==> config.mk <==
export PLATFORM = ihp-sg13g2
export DESIGN_NAME = mult_share_arbiter
export DESIGN_NICKNAME = d
export VERILOG_FILES = /design/src/rtl/mult_share_arbiter.sv
export SDC_FILE = /design/constraint.sdc
export NUM_CORES = 1
export LEC_CHECK = 0
export ABC_CLOCK_PERIOD_IN_PS = 900
export CAP_MARGIN = 20
export CORE_MARGIN = 24
export CORE_UTILIZATION = 54
export DETAILED_ROUTE_END_ITERATION = 10
export DONT_BUFFER_PORTS = 1
export GPL_TIMING_DRIVEN = 0
export HOLD_SLACK_MARGIN = 0.15
export PLACE_DENSITY = 0.81
export SYNTH_ARGS = -nofsm -noshare
export SYNTH_HDL_FRONTEND = slang
export SYNTH_SLANG_ARGS = --single-unit
==> constraint.sdc <==
create_clock -name clk -period 0.9 [get_ports clk]
set_clock_uncertainty 0.2 [all_clocks]
set_input_delay 0.045 -clock clk [delete_from_list [all_inputs] [get_ports clk]]
set_output_delay 0.045 -clock clk [all_outputs]
set_load 0.02 [all_outputs]
==> src/rtl/mult_share_arbiter.sv <==
// mult_share_arbiter
//
// Shares one sequential multiplier core between N_req requesters using
// round-robin arbitration. The winner's operands are latched and handed to
// the core with a one-cycle start pulse. When the core reports ready, the
// product is captured and returned to the winner with a one-cycle done pulse
// and the winner's index.
//
// Optional feature macro: ZERO_BYPASS_EN
//   When defined, an operation whose multiplicand or multiplier is zero skips
//   the core entirely and is delivered with result 0 straight from IDLE.
//
// Ports:
//   clk          system clock, rising edge
//   reset        asynchronous, active-high reset
//   req          per-requester request level (sampled only in IDLE)
//   A_in, x_in   packed operands, requester i uses [i*L_word +: L_word]
//   grant        one-hot owner, held from arbitration until delivery
//   done         one-hot, one-cycle completion pulse
//   result       captured product, held until the next delivery
//   result_id    index of the requester owning result
//   busy         high whenever the FSM is not in IDLE
//   mult_A/x     latched operands driven to the core
//   mult_Start   start pulse to the core
//   mult_Ready   core idle/ready
//   mult_product core product
module mult_share_arbiter #(
  parameter int L_word = 4,
  parameter int N_req  = 2,
  parameter int L_id   = 1
) (
  input  logic                    clk,
  input  logic                    reset,
  input  logic [N_req-1:0]        req,
  input  logic [N_req*L_word-1:0] A_in,
  input  logic [N_req*L_word-1:0] x_in,
  output logic [N_req-1:0]        grant,
  output logic [N_req-1:0]        done,
  output logic [2*L_word-1:0]     result,
  output logic [L_id-1:0]         result_id,
  output logic                    busy,
  output logic [L_word-1:0]       mult_A,
  output logic [L_word-1:0]       mult_x,
  output logic                    mult_Start,
  input  logic                    mult_Ready,
  input  logic [2*L_word-1:0]     mult_product
);

  typedef enum logic [1:0] {
    IDLE,
    LAUNCH,
    WAIT,
    DELIVER
  } state_t;

  state_t            state;
  logic [L_id-1:0]   last;

  logic              any_req;
  logic [L_id-1:0]   winner;
  logic [N_req-1:0]  win_onehot;
  logic [L_word-1:0] win_A;
  logic [L_word-1:0] win_x;

  // Round-robin pick: first search requesters above the last winner, then
  // wrap around to those at or below it, so the last winner ranks lowest.
  always_comb begin
    any_req = 1'b0;
    winner  = '0;
    for (int j = 0; j < N_req; j++) begin
      if (!any_req && req[j] && (j > int'(last))) begin
        any_req = 1'b1;
        winner  = L_id'(j);
      end
    end
    for (int j = 0; j < N_req; j++) begin
      if (!any_req && req[j] && (j <= int'(last))) begin
        any_req = 1'b1;
        winner  = L_id'(j);
      end
    end
    win_onehot = {{(N_req-1){1'b0}}, 1'b1} << winner;
    win_A      = A_in[int'(winner)*L_word +: L_word];
    win_x      = x_in[int'(winner)*L_word +: L_word];
  end

  always_ff @(posedge clk or posedge reset) begin
    if (reset) begin
      state      <= IDLE;
      last       <= L_id'(N_req - 1);
      grant      <= '0;
      done       <= '0;
      result     <= '0;
      result_id  <= '0;
      busy       <= 1'b0;
      mult_A     <= '0;
      mult_x     <= '0;
      mult_Start <= 1'b0;
    end else begin
      done       <= '0;
      mult_Start <= 1'b0;
      case (state)
        IDLE: begin
          if (any_req) begin
            grant     <= win_onehot;
            last      <= winner;
            result_id <= winner;
            mult_A    <= win_A;
            mult_x    <= win_x;
            busy      <= 1'b1;
`ifdef ZERO_BYPASS_EN
            // A zero operand makes the product trivially zero, so the core
            // is never started and the result is delivered next cycle.
            if ((win_A == '0) || (win_x == '0)) begin
              result <= '0;
              done   <= win_onehot;
              state  <= DELIVER;
            end else begin
              mult_Start <= 1'b1;
              state      <= LAUNCH;
            end
`else
            mult_Start <= 1'b1;
            state      <= LAUNCH;
`endif
          end
        end
        LAUNCH: begin
          state <= WAIT;
        end
        WAIT: begin
          // grant is already the one-hot of result_id, so it doubles as the
          // done pattern.
          if (mult_Ready) begin
            result <= mult_product;
            done   <= grant;
            state  <= DELIVER;
          end
        end
        DELIVER: begin
          grant <= '0;
          busy  <= 1'b0;
          state <= IDLE;
        end
        default: begin
          state <= IDLE;
        end
      endcase
    end
  end

endmodule

== Word-level counts from Yosys, hierarchy flattened ==
Index checks and enable logic that the tools add are counted.
Storage, ports and cells
  register bits after elaboration: 26
  output and inout port bits: 23
  bits in read-only memories: 0
  memories: 0
  memory bits (writable): 0
  bits in latches: 0
  logic and storage cells: 48
Operators by class
  div/mod/pow operators: 0
  $add $sub $neg: 0
  bitwise gates (word level): 0
  mux-type cells: 16
  shift operators: 3
  magnitude comparators: 2
  equal/unequal tests: 5
  multiply operators: 0
  reductions and logical operators: 12
Operators by type and width (number)
  8-bit by 4-bit variable part select with 4-bit output: 2
  2-bit two-way mux: 5
  1-bit two-way mux: 8
  2-bit case mux with 4 select lines: 1
  2-bit AND reduction: 4
  2-bit == test, second input constant: 2
  1-bit logical AND: 4
  2-bit inequality test, second input constant: 2
  2-bit case mux with 2 select lines: 1
  2-bit by 1-bit == test with 1-bit output, second input constant: 1
  1-bit zero test: 2
  2-bit zero test: 1
  1-bit case mux with 2 select lines: 1
  2-bit nonzero test: 1
  1-bit by 1-bit left shift with 2-bit output, first input constant: 1
  1-bit > comparator, first input constant: 1
  1-bit less-or-equal comparator, first input constant: 1

== Logic depth before layout (Yosys ltp) ==
Gate-level depths: netlist of the first run.
  word-level depth: 13
  mapped depth: 5

== Least setup slack after synthesis of the first run ==
OpenSTA, ideal clock, no wires.
  kind: register to register
  from: reg state[0]
  to: reg grant[0]
  path buffers: 1
  required time: 0.578 ns
  path slack: -0.039 ns
  clock period less this slack: 0.939 ns
  stages on the path, launching flop included: 5
  setup time: 0.122 ns
  data arrival time: 0.617 ns
  cells stage by stage: dfrbpq_1 > or2_2 > buf_4 > o21ai_1 > o21ai_1
On the way
  word-level cells in the longest chain between the ends: 3
Ends and longest elaborated chain
  start: declaration: RTL line 56  | state_t state;
  start signal: assignment: RTL line 89  | state <= IDLE;
  start signal: assignment: RTL line 124  | state <= LAUNCH;
  start signal: assignment: RTL line 129  | state <= WAIT;
  2-bit == test / 2-bit zero test (equally long branches): RTL line 102  | case (state)
  2-bit nonzero test (no line) / 2-bit inequality test (equally long branches)
  2-bit AND reduction (no line)
  end signal: assignment: RTL line 105  | grant <= win_onehot;
  end: declaration: RTL line 37  | output logic [N_req-1:0] grant,
Parallel ways exist; a longest one is shown, timed or not.
A chain may end at the register's enable or synchronous reset.

== Worst setup path in the final report of the first run ==
  from: reg state[1]
  to: reg mult_x[3]
On the way
  word-level cells in the longest chain between the ends: 2
Ends and longest elaborated chain
  2-bit zero test: RTL line 102
  2-bit AND reduction (no line)
  end signal: assignment: RTL line 109  | mult_x <= win_x;
  end: declaration: RTL line 43  | output logic [L_word-1:0] mult_x,
Every way passes these cells.

==> results of run 1 <==
per-layer routing:
layer   global-route usage, %  wire length (µm)  up-vias
Metal5                      0                22        -
Metal4                      0               257        4
Metal3                   8.93              2250       55
Metal2                   17.6              2970      484
Metal1                      -                 -      493
stage by stage:
stage / setup WS (ns) / utilization [%] / power, mW / hold slack (ns) / TNS [ns]
6_report: -0.191 / 85.3 / 4.76 / -0.169 / -3.27
3_5_place_dp: -0.392 / 62.3 / 3.76 / -0.0224 / -7.57
5_1_grt: -0.235 / 85.3 / 4.98 / -0.195 / -4.79
2_1_floorplan: -0.0108 / - / 3.44 / -0.0291 / -0.109
3_3_place_gp: -0.124 / 59.6 / 3.65 / -0.0255 / -4.42
4_1_cts: -0.142 / 82.8 / 4.61 / -0.176 / -2.08
final cells by class:
type                            instances  area [µm²]  area share (%)
Multi-Input combinational cell         60         666            22.2
Timing Repair Buffer                   52         811            27.1
Sequential cell                        26        1280            42.7
Clock inverter                          2        10.9           0.364
Clock buffer                            5        45.4            1.52
Buffer                                  7         154            5.15
Inverter                                5        27.2           0.909
how the worst min path moves through the flow:
stage,start,end,slack [ns],cells past startpoint
final,req[1],result_id,-0.17,3
after global routing,req[1],grant[1],-0.19,3
after CTS,req[1],mult_Start,-0.18,2
after detailed placement,mult_product[5],result[5],-0.02,1
after global placement,A_in[1],mult_A[1],-0.03,2
after floorplan,A_in[0],mult_A[0],-0.03,2
critical path: cells and delay by family (launching register included):
family / cells / cell delay, ns
AO/OA/AOI/OAI: 1 / 0.10
flip-flops: 1 / 0.23
buffers and inverters: 2 / 0.16
AND/OR/NAND/NOR: 2 / 0.28
power by group through the flow:
stage | sequential, mW | combinational [mW] | clock, mW
after floorplan | 2.72 | 0.712 | 0
after global placement | 2.84 | 0.802 | 0
after detailed placement | 2.85 | 0.905 | 0
after CTS | 2.83 | 1.43 | 0.356
after global routing | 2.86 | 1.71 | 0.408
final | 2.80 | 1.60 | 0.358
Yosys cell counts, drive strengths merged:
master   n
nand4   16
nand3   10
nand3b   1
dfrbpq  26
nand2    2
nor2     5
o21ai   14
a21o     1
buf      7
xor2     1
inv      5
or2      1
mux2     8
nand2b   1
flip-flops by register name (all words and copies together), names as in the netlist:
register and flops:
mult_Start 1, state 2, last 1, busy 1
grant 2, result 8, result_id 1, done 2
mult_A 4, mult_x 4
kinds of logic after synthesis:
family | Yosys count
buffers and inverters | 12
muxes | 8
and+or+nand+nor | 36
AOI/OAI and AO/OA | 15
xor gates and xnor gates | 1
DFF | 26
what timing repair did:
action / in CTS / in global routing
endpoints found under the hold margin: 29 / 40
pin swaps: 17 / 14
setup buffers: 11 / 6
endpoints found under the setup margin: 21 / 24
hold buffers: 25 / 1
gates resized for setup: 22 / 9
==> qor.yml, run 1 <==
synth_top_area_cell: "dfrbpq_1"
placed_area_um2: 2190
p_seq_share_pct: 58.8
vias_per_cell: 6.60
post-route-period-util_pct: 121
syn_inst: 98
crit_path_end_kind: "flip-flop"
switching_share_pct: 28.2
ys_ff_latch: 26
die_y_um: 110
drive_gt1_share_pct: 20.4
startpoint_type: "flip-flop"
crit_path_start: "state[1]"
slowest_delay_ns: 0.23
ioPinCount: 52
synth_comb_area_leader: "simple AND/OR/NAND/NOR gates"
p_comb_share_pct: 33.7
grt_start_max_net_pins: 9
die_area_um2: 12100
r2r_slack_ns: -0.19
dr.pass1.iters: 6
fillCellCount: 103
cap_violations: 0
taps: 0
final_area_um2: 2990
routed-via-count: 1036
worstReg2RegEnd: "mult_x[3]"
holdCritPathClass: "in2reg"
tritoncts: "built"
cts_made_buffers: 5
endpoint: "mult_x[3]"
synthSimpleGateAreaFrac_pct: 17.1
drc: 0
fin_ws_ns: -0.191
crit_type: "reg2reg"
postSynthAreaPerCell_um2: 21.2
drv_fanout: 0
final.min_clock_period_ns: 1.09
ant_nets: 0
dpl.cell_count: 111
violations: "hold timing, setup timing"
final_cell_mix: "dlygate4sd3_1 (26), dfrbpq_1 (23), nand4_1 (16)"
cts.sinks: 26
antenna_found_initial: 0
cts-htree-levels: 2
grt_first_pass_wirelength_mm: 8.14
crit_chain: "or2_2 > buf_8 > buf_8 > o21ai_1 > nand3_1"
syn_area_um2: 2080
grt_usage_pct: 6.38
power.internal_mw: 3.42
synth_area_leaders: "dfrbpq_1 (61%), nand4_1 (8.4%), mux2_1 (7.0%)"
drt_iter0_markers: 102
fin_nets: 186
crit_top_cell: "buf_8"
power.switching_mw: 1.34
rsz0062_at_grt: "true"
fin_cells: 157
dpl.hpwl_mm: 3.68
peakVddDrop_v: 0.00881
die_w_um: 110
wl_per_cell_um: 35.0
synth_top_area_share_pct: 61.3
wirelength_mm: 5.50
coreArea_um2: 3510
maxSlewHeadroom_pct: 90.2
status: "finished with violations"
grt_overflow: 0
gp_routability_congestion: 0.558
yosysSeqAreaShare_pct: 61.3
syn_to_final_growth_pct: 44.0
clockBufferDepth: 2
crit_slowest_cell: "dfrbpq_2"
muxShareOfSynthArea_pct: 6.98
ys_types: 18
fin_hold_ws_ns: -0.169
powerDensity_nw_per_um2: 1590
synth_compound_area_share_pct: 6.72
worstReg2RegStart: "state[1]"
start_util_pct: 59.2
antenna_cells: 0
tightest_slew_ns: 0.246
hold_viol_final: 9
cts_root_buffer: "buf_2"
crit_arrival_ns: 0.97
leakagePower_nw: 68.0
core.rowCount: 15
reg2reg_depth: 5
yosys_warnings: 1
portBuffers: 0
worstPathRequired_ns: 0.78
insertion_delay_ns: 0.21
synth_nets: 127
clk_pin_slew_worst_paths_ns: 0.08
clock_power_share_pct: 7.5
synth-xor-area-share_pct: 0.698
drv_slew: 0
grt_pass1_vias: 984
fmaxAchievable_mhz: 916
crit_path_max_fanout: 5
finalSetupViolCount: 25
layout_commonest_cell: "dlygate4sd3_1"
Power figures use the tool's default switching activity.
==> run 2, diff against run 1 <==
- ABC_AREA: default -> 1
- CORE_AREA: default -> 24 24 87 90
- CORE_MARGIN: 24 -> default
- CORE_UTILIZATION: 54 -> default
- DIE_AREA: default -> 0 0 111 114
- PLACE_DENSITY: 0.81 -> 0.78
==> qor.yml, run 2 <==
postSynthAreaPerCell_um2: 20.2  # -4.7%
vias_per_cell: 6.31  # -4.3%
synth.most_common_cell: "dfrbpq_1"
fillCellCount: 145  # +41%
routed-via-count: 947  # -8.6%
rsz0062_at_grt: "true"
yosys_warnings: 1  # unchanged
drt_iter0_markers: 56  # -45%
fin_cells: 150  # -4.5%
status: "finished with violations"
wl_per_cell_um: 33.6  # -4.1%
ys_ff_latch: 26  # unchanged
clk_pin_slew_worst_paths_ns: 0.07  # about the same
fmaxAchievable_mhz: 989  # +8.0%
regArea_um2: 1280  # -0.14%
insertion_delay_ns: 0.21  # about the same
syn_area_um2: 2000  # -3.8%
holdCritPathClass: "in2reg"
grt_first_pass_wirelength_mm: 7.84  # -3.7%
clockBufferDepth: 2  # unchanged
final.min_clock_period_ns: 1.01  # -0.0806 ns
fin_nets: 179  # -3.8%
placed_area_um2: 2080  # -4.8%
synth_nets: 128  # +0.79%
leakagePower_nw: 93.6  # +38%
layout_commonest_cell: "dlygate4sd3_1"
tightest_slew_ns: 0.220  # -0.0252 ns
tritoncts: "built"
cts-htree-levels: 2  # unchanged
synth_area_leaders: "dfrbpq_1 (64%), nand3_1 (8.2%), mux2_1 (7.3%)"
drive_gt1_share_pct: 21.3  # +0.95 points
largestRegisters: "result (8), mult_A (4), mult_x (4)"
antenna_found_initial: 0  # unchanged
crit_path_max_fanout: 8  # +3
finalSetupViolCount: 22  # -12%
startpoint_type: "flip-flop"
ioPinCount: 52  # unchanged
cts_root_buffer: "buf_2"
synth_common_cells: "dfrbpq_1 (26), nand3_1 (18), nand2_1 (13)"
synth_top_area_cell: "dfrbpq_1"
portBuffers: 0  # unchanged
taps: 0  # unchanged
cts.sinks: 26  # unchanged
start_util_pct: 52.6  # -6.6 points
cts_made_buffers: 5  # unchanged
syn_to_final_growth_pct: 38.3
syn_inst: 99  # +1.0%
fin_ws_ns: -0.111  # +0.0806 ns
coreArea_um2: 3800  # +8.3%
gp_routability_congestion: 0.569  # +2.0%
grt_usage_pct: 5.90  # -0.48 points
final_area_um2: 2770  # -7.6%
dpl.hpwl_mm: 3.54  # -4.0%
crit_type: "reg2reg"
synth_top_area_share_pct: 63.6  # +2.4 points
final_cell_mix: "dlygate4sd3_1 (25), dfrbpq_1 (24), nand3_1 (18)"
maxSlewHeadroom_pct: 91.2  # +1.0 points
die_y_um: 114  # +3.6%
worstPathRequired_ns: 0.79  # about the same
metal3_length_mm: 2.43  # +7.8%
drc: 0  # unchanged
synth_flop_cell: "dfrbpq_1"
cts_hold_buf: 25  # unchanged
die_w_um: 111  # +0.86%
cap_violations: 0  # unchanged
largest-register: "result"
peakVddDrop_v: 0.0148  # +68%
core.rowCount: 16  # +1
drv_fanout: 0  # unchanged
violations: "hold timing, setup timing"
multiInputGateArea_um2: 648  # -2.7%
route.metal4.wl_um: 220  # -14%
fin_util_pct: 72.8  # -13 points
drv_slew: 0  # unchanged
largest_register_ffs: 8  # unchanged
wl_metal2_mm: 2.39  # -19%
crit_path_end_kind: "flip-flop"
dr.pass1.iters: 4  # -2
hold_viol_final: 17  # +8
fin_hold_ws_ns: -0.166  # +0.00311 ns
post-route-period-util_pct: 112  # -9.0 points
grt_start_max_net_pins: 9  # unchanged
wirelength_mm: 5.04  # -8.3%
ys_types: 16  # -2
die_area_um2: 12700  # +4.5%
powerDensity_nw_per_um2: 1580  # -0.95%
dpl.cell_count: 110  # -0.90%
antenna_cells: 0  # unchanged
grt_pass1_vias: 1018  # +3.5%
grt_overflow: 0  # unchanged
crit_arrival_ns: 0.90  # -0.07 ns
yosysSeqAreaShare_pct: 63.6  # +2.4 points
ant_nets: 0  # unchanged
==> run 2: timing repair <==
item                                    in CTS  in global routing
hold endpoints to repair                    28                 40
setup buffers                                7                  4
pin swaps                                   10                  8
endpoints found under the setup margin      24                 24
gates resized for setup                     24                  4
==> run 2: cell families (layout without fill, tap and decap cells) <==
family	count (synthesis)	after routing	share of synthesized area [%]
AO/OA/AOI/OAI	6	6	2.90
multiplexers	8	8	7.25
flip-flops	26	26	63.6
buffers and inverters	12	63	5.26
AND/OR/NAND/NOR	47	47	20.9
==> run 2: worst paths after layout <==
kind                       startpoint   endpoint  slack [ns]  cells after the start
setup / recovery             state[0]  mult_x[1]       -0.11                      5
hold / removal                 req[0]  mult_x[0]       -0.17                      3
setup reg to reg             state[0]  mult_x[1]       -0.11                      5
hold reg to reg                  last       last        0.14                      2
max in group asynchronous       reset   grant[1]        0.11                      4
min in group asynchronous       reset   state[0]        0.10                      3
==> run 2: per-layer routing <==
| layer | vias to the layer above | track usage, % | part of all wire (%) |
|---|---|---|---|
| Metal5 | - | 0 | 0 |
| Metal4 | 0 | 0.231 | 4.4 |
| Metal3 | 36 | 9.83 | 48 |
| Metal2 | 442 | 14.1 | 47 |
| Metal1 | 469 | - | - |
==> run 2: cell type report <==
type / instances / share of cell area [%]
Inverter: 7 / 1.64
Clock buffer: 5 / 1.64
Multi-Input combinational cell: 61 / 23.4
Buffer: 5 / 2.36
Clock inverter: 2 / 0.393
Sequential cell: 26 / 46.2
Timing Repair Buffer: 44 / 24.4
==> run 2: power breakdown <==
group          internal, mW  switching [mW]
Combinational         0.693           0.506
Clock                 0.118           0.232
Sequential             2.30           0.513
Total                  3.11            1.25
==> run 2: per-stage QoR <==
stage                     setup WS, ns  setup TNS, ns  power, mW  hold slack, ns
after floorplan              0.0000400              0       3.33         -0.0321
after global placement          -0.138          -4.09       3.53         -0.0303
after detailed placement        -0.295          -6.14       3.63         -0.0223
after CTS                      -0.0985          -1.41       4.34          -0.163
after global routing            -0.179          -2.96       4.60          -0.177
final                           -0.111          -1.47       4.36          -0.166
==> run 2: critical path, cell delays in order (launching register included) <==
cell and delay, ns:
dfrbpq_2 0.22, nor2_2 0.08, buf_2 0.10, buf_8 0.09, nand4_1 0.14, nand3_1 0.06
==> run 3, diff against run 2 <==
- CELL_PAD_IN_SITES_DETAIL_PLACEMENT: default -> 1
- CELL_PAD_IN_SITES_GLOBAL_PLACEMENT: default -> 2
- CORE_AREA: 24 24 87 90 -> default
- CORE_MARGIN: default -> 24
- CORE_UTILIZATION: default -> 34
- DIE_AREA: 0 0 111 114 -> default
- HOLD_SLACK_MARGIN: 0.15 -> 0.1
- PLACE_DENSITY: 0.78 -> 0.79
- SKIP_LAST_GASP: default -> 1
==> qor.yml, run 3 (same netlist as run 2, synthesis figures left out) <==
pre_cts_ws_ns: -0.282  # +0.0127 ns
grt-busiest-layer: "Metal2"
largest_register_ffs: 8  # unchanged
crit_path_end_kind: "flip-flop"
ioPinCount: 52  # unchanged
portBuffers: 0  # unchanged
drt_iter0_markers: 63  # +13%
regArea_um2: 1280  # unchanged
wl_metal2_mm: 2.94  # +23%
maxSlewHeadroom_pct: 89.8  # -1.4 points
metal4_usage_pct: 0  # -0.23 points
worstPathRequired_ns: 0.77  # -0.02 ns
ant_nets: 0  # unchanged
grt_pass1_vias: 1047  # +2.8%
drv_fanout: 0  # unchanged
drc: 0  # unchanged
multiInputGateArea_um2: 644  # -0.56%
grt_overflow: 0  # unchanged
largestRegisters: "result (8), mult_A (4), mult_x (4)"
grt_usage_pct: 4.85  # -1.1 points
cts_made_buffers: 5  # unchanged
grt_start_max_net_pins: 9  # unchanged
wl_per_cell_um: 35.4  # +5.2%
fillCellCount: 334  # +130%
final.min_clock_period_ns: 0.995  # -0.0163 ns
dpl.hpwl_mm: 3.93  # +11%
gp_routability_congestion: 0.551  # -3.3%
insertion_delay_ns: 0.19  # -0.02 ns
use_metal2_pct: 11.7  # -2.4 points
post-route-period-util_pct: 111  # -1.8 points
syn_to_final_growth_pct: 44.7
grt_first_pass_wirelength_mm: 8.09  # +3.2%
cts-htree-levels: 2  # unchanged
layout_commonest_cell: "dlygate4sd3_1"
peakVddDrop_v: 0.0163  # +10%
crit_path_max_fanout: 8  # unchanged
largest-register: "result"
cp.buffers_inverters: 2  # unchanged
crit_chain: "nor2_2 > o21ai_1 > buf_2 > buf_8 > nand2_1 > nand3_1"
leakagePower_nw: 177  # +89%
crit_type: "reg2reg"
path_delay_family: "simple AND/OR/NAND/NOR gates"
metal3_length_mm: 2.51  # +3.2%
fin_hold_ws_ns: -0.119  # +0.0470 ns
cts.sinks: 26  # unchanged
fin_tns_setup_ns: -1.51  # -0.0386 ns
violations: "hold timing, setup timing"
fmaxAchievable_mhz: 1010  # +1.6%
drive_gt1_share_pct: 23.4  # +2.0 points
taps: 0  # unchanged
finalSetupViolCount: 22  # unchanged
die_y_um: 125  # +9.4%
coreArea_um2: 5480  # +44%
clockBufferDepth: 2  # unchanged
fin_ws_ns: -0.0945  # +0.0163 ns
rsz0062_at_grt: "true"
power_mw: 4.64  # +6.3%
tritoncts: "built"
vias_per_cell: 5.84  # -7.5%
powerDensity_nw_per_um2: 1600  # +1.6%
cap_violations: 0  # unchanged
wirelength_mm: 5.44  # +8.0%
start_util_pct: 36.5  # -16 points
drv_slew: 0  # unchanged
r2r_slack_ns: -0.09  # +0.02 ns
antenna_cells: 0  # unchanged
startpoint_type: "flip-flop"
cts_root_buffer: "buf_4"
hold_viol_final: 8  # -9
dr.pass1.iters: 3  # -1
antenna_found_initial: 0  # unchanged
gr-usage-metal3_pct: 8.04  # -1.8 points
core.rowCount: 19  # +3
route.metal4.wl_um: 0  # -100%
holdCritPathClass: "in2reg"
fin_nets: 183  # +2.2%
status: "finished with violations"
die_area_um2: 15600  # +23%
clk_pin_slew_worst_paths_ns: 0.05  # -0.02 ns
routed-via-count: 899  # -5.1%
tightest_slew_ns: 0.255  # +0.0350 ns
die_w_um: 125  # +12%
final_cell_mix: "dlygate4sd3_1 (25), dfrbpq_1 (24), nand3_1 (18)"
crit_slowest_cell: "dfrbpq_2"
slowest_delay_ns: 0.21  # about the same
crit_arrival_ns: 0.87  # -0.03 ns
## run 3: final cells by class
type,count,share of cell area [%]
timing repair buffer,48,26.5
multi-input combinational,61,22.2
inverter,7,1.50
clock inverter,2,0.376
sequential,26,44.1
buffer,5,2.76
clock buffer,5,2.51
## run 3: final timing paths
| path | from | end | depth (start not counted) |
|---|---|---|---|
| min | req[1] | mult_x[2] | 3 |
| max reg2reg | state[0] | mult_x[0] | 6 |
| max | state[0] | mult_x[0] | 6 |
| min reg2reg | last | last | 2 |
| max in group asynchronous | reset | mult_x[2] | 3 |
| min in group asynchronous | reset | grant[1] | 3 |
## run 3: repair_timing
action | CTS | global route
setup buffers | 9 | 3
endpoints found under the setup margin | 30 | 25
gates cloned | 0 | 0
hold endpoints to repair | 28 | 25
pin swaps | 9 | 7
hold buffers | 23 | 2
gates resized for setup | 32 | 4
## run 3: worst register-to-register path, stage by stage, from the launching register on
cell      delay [ns]
dfrbpq_2        0.21
nor2_2          0.09
o21ai_1         0.06
buf_2           0.10
buf_8           0.09
nand2_1         0.04
nand3_1         0.08
## run 3: stage by stage
stage,utilization [%],instance area (µm²),cells
2_1_floorplan,-,2000,99
3_5_place_dp,38.0,2080,110
4_1_cts,51.5,2820,149
5_1_grt,52.8,2900,154
3_3_place_gp,36.5,2000,99
6_report,52.8,2900,154
## run 3: report_power, final
group	internal [mW]	switching, mW	total [mW]
sequential	2.31	0.509	2.82
clock	0.212	0.245	0.458
combinational	0.819	0.542	1.36
## run 3: routing by layer
layer,vias up,part of all wire [%]
Metal1,472,-
Metal2,427,54
Metal3,0,46
Metal4,0,0
Metal5,-,0
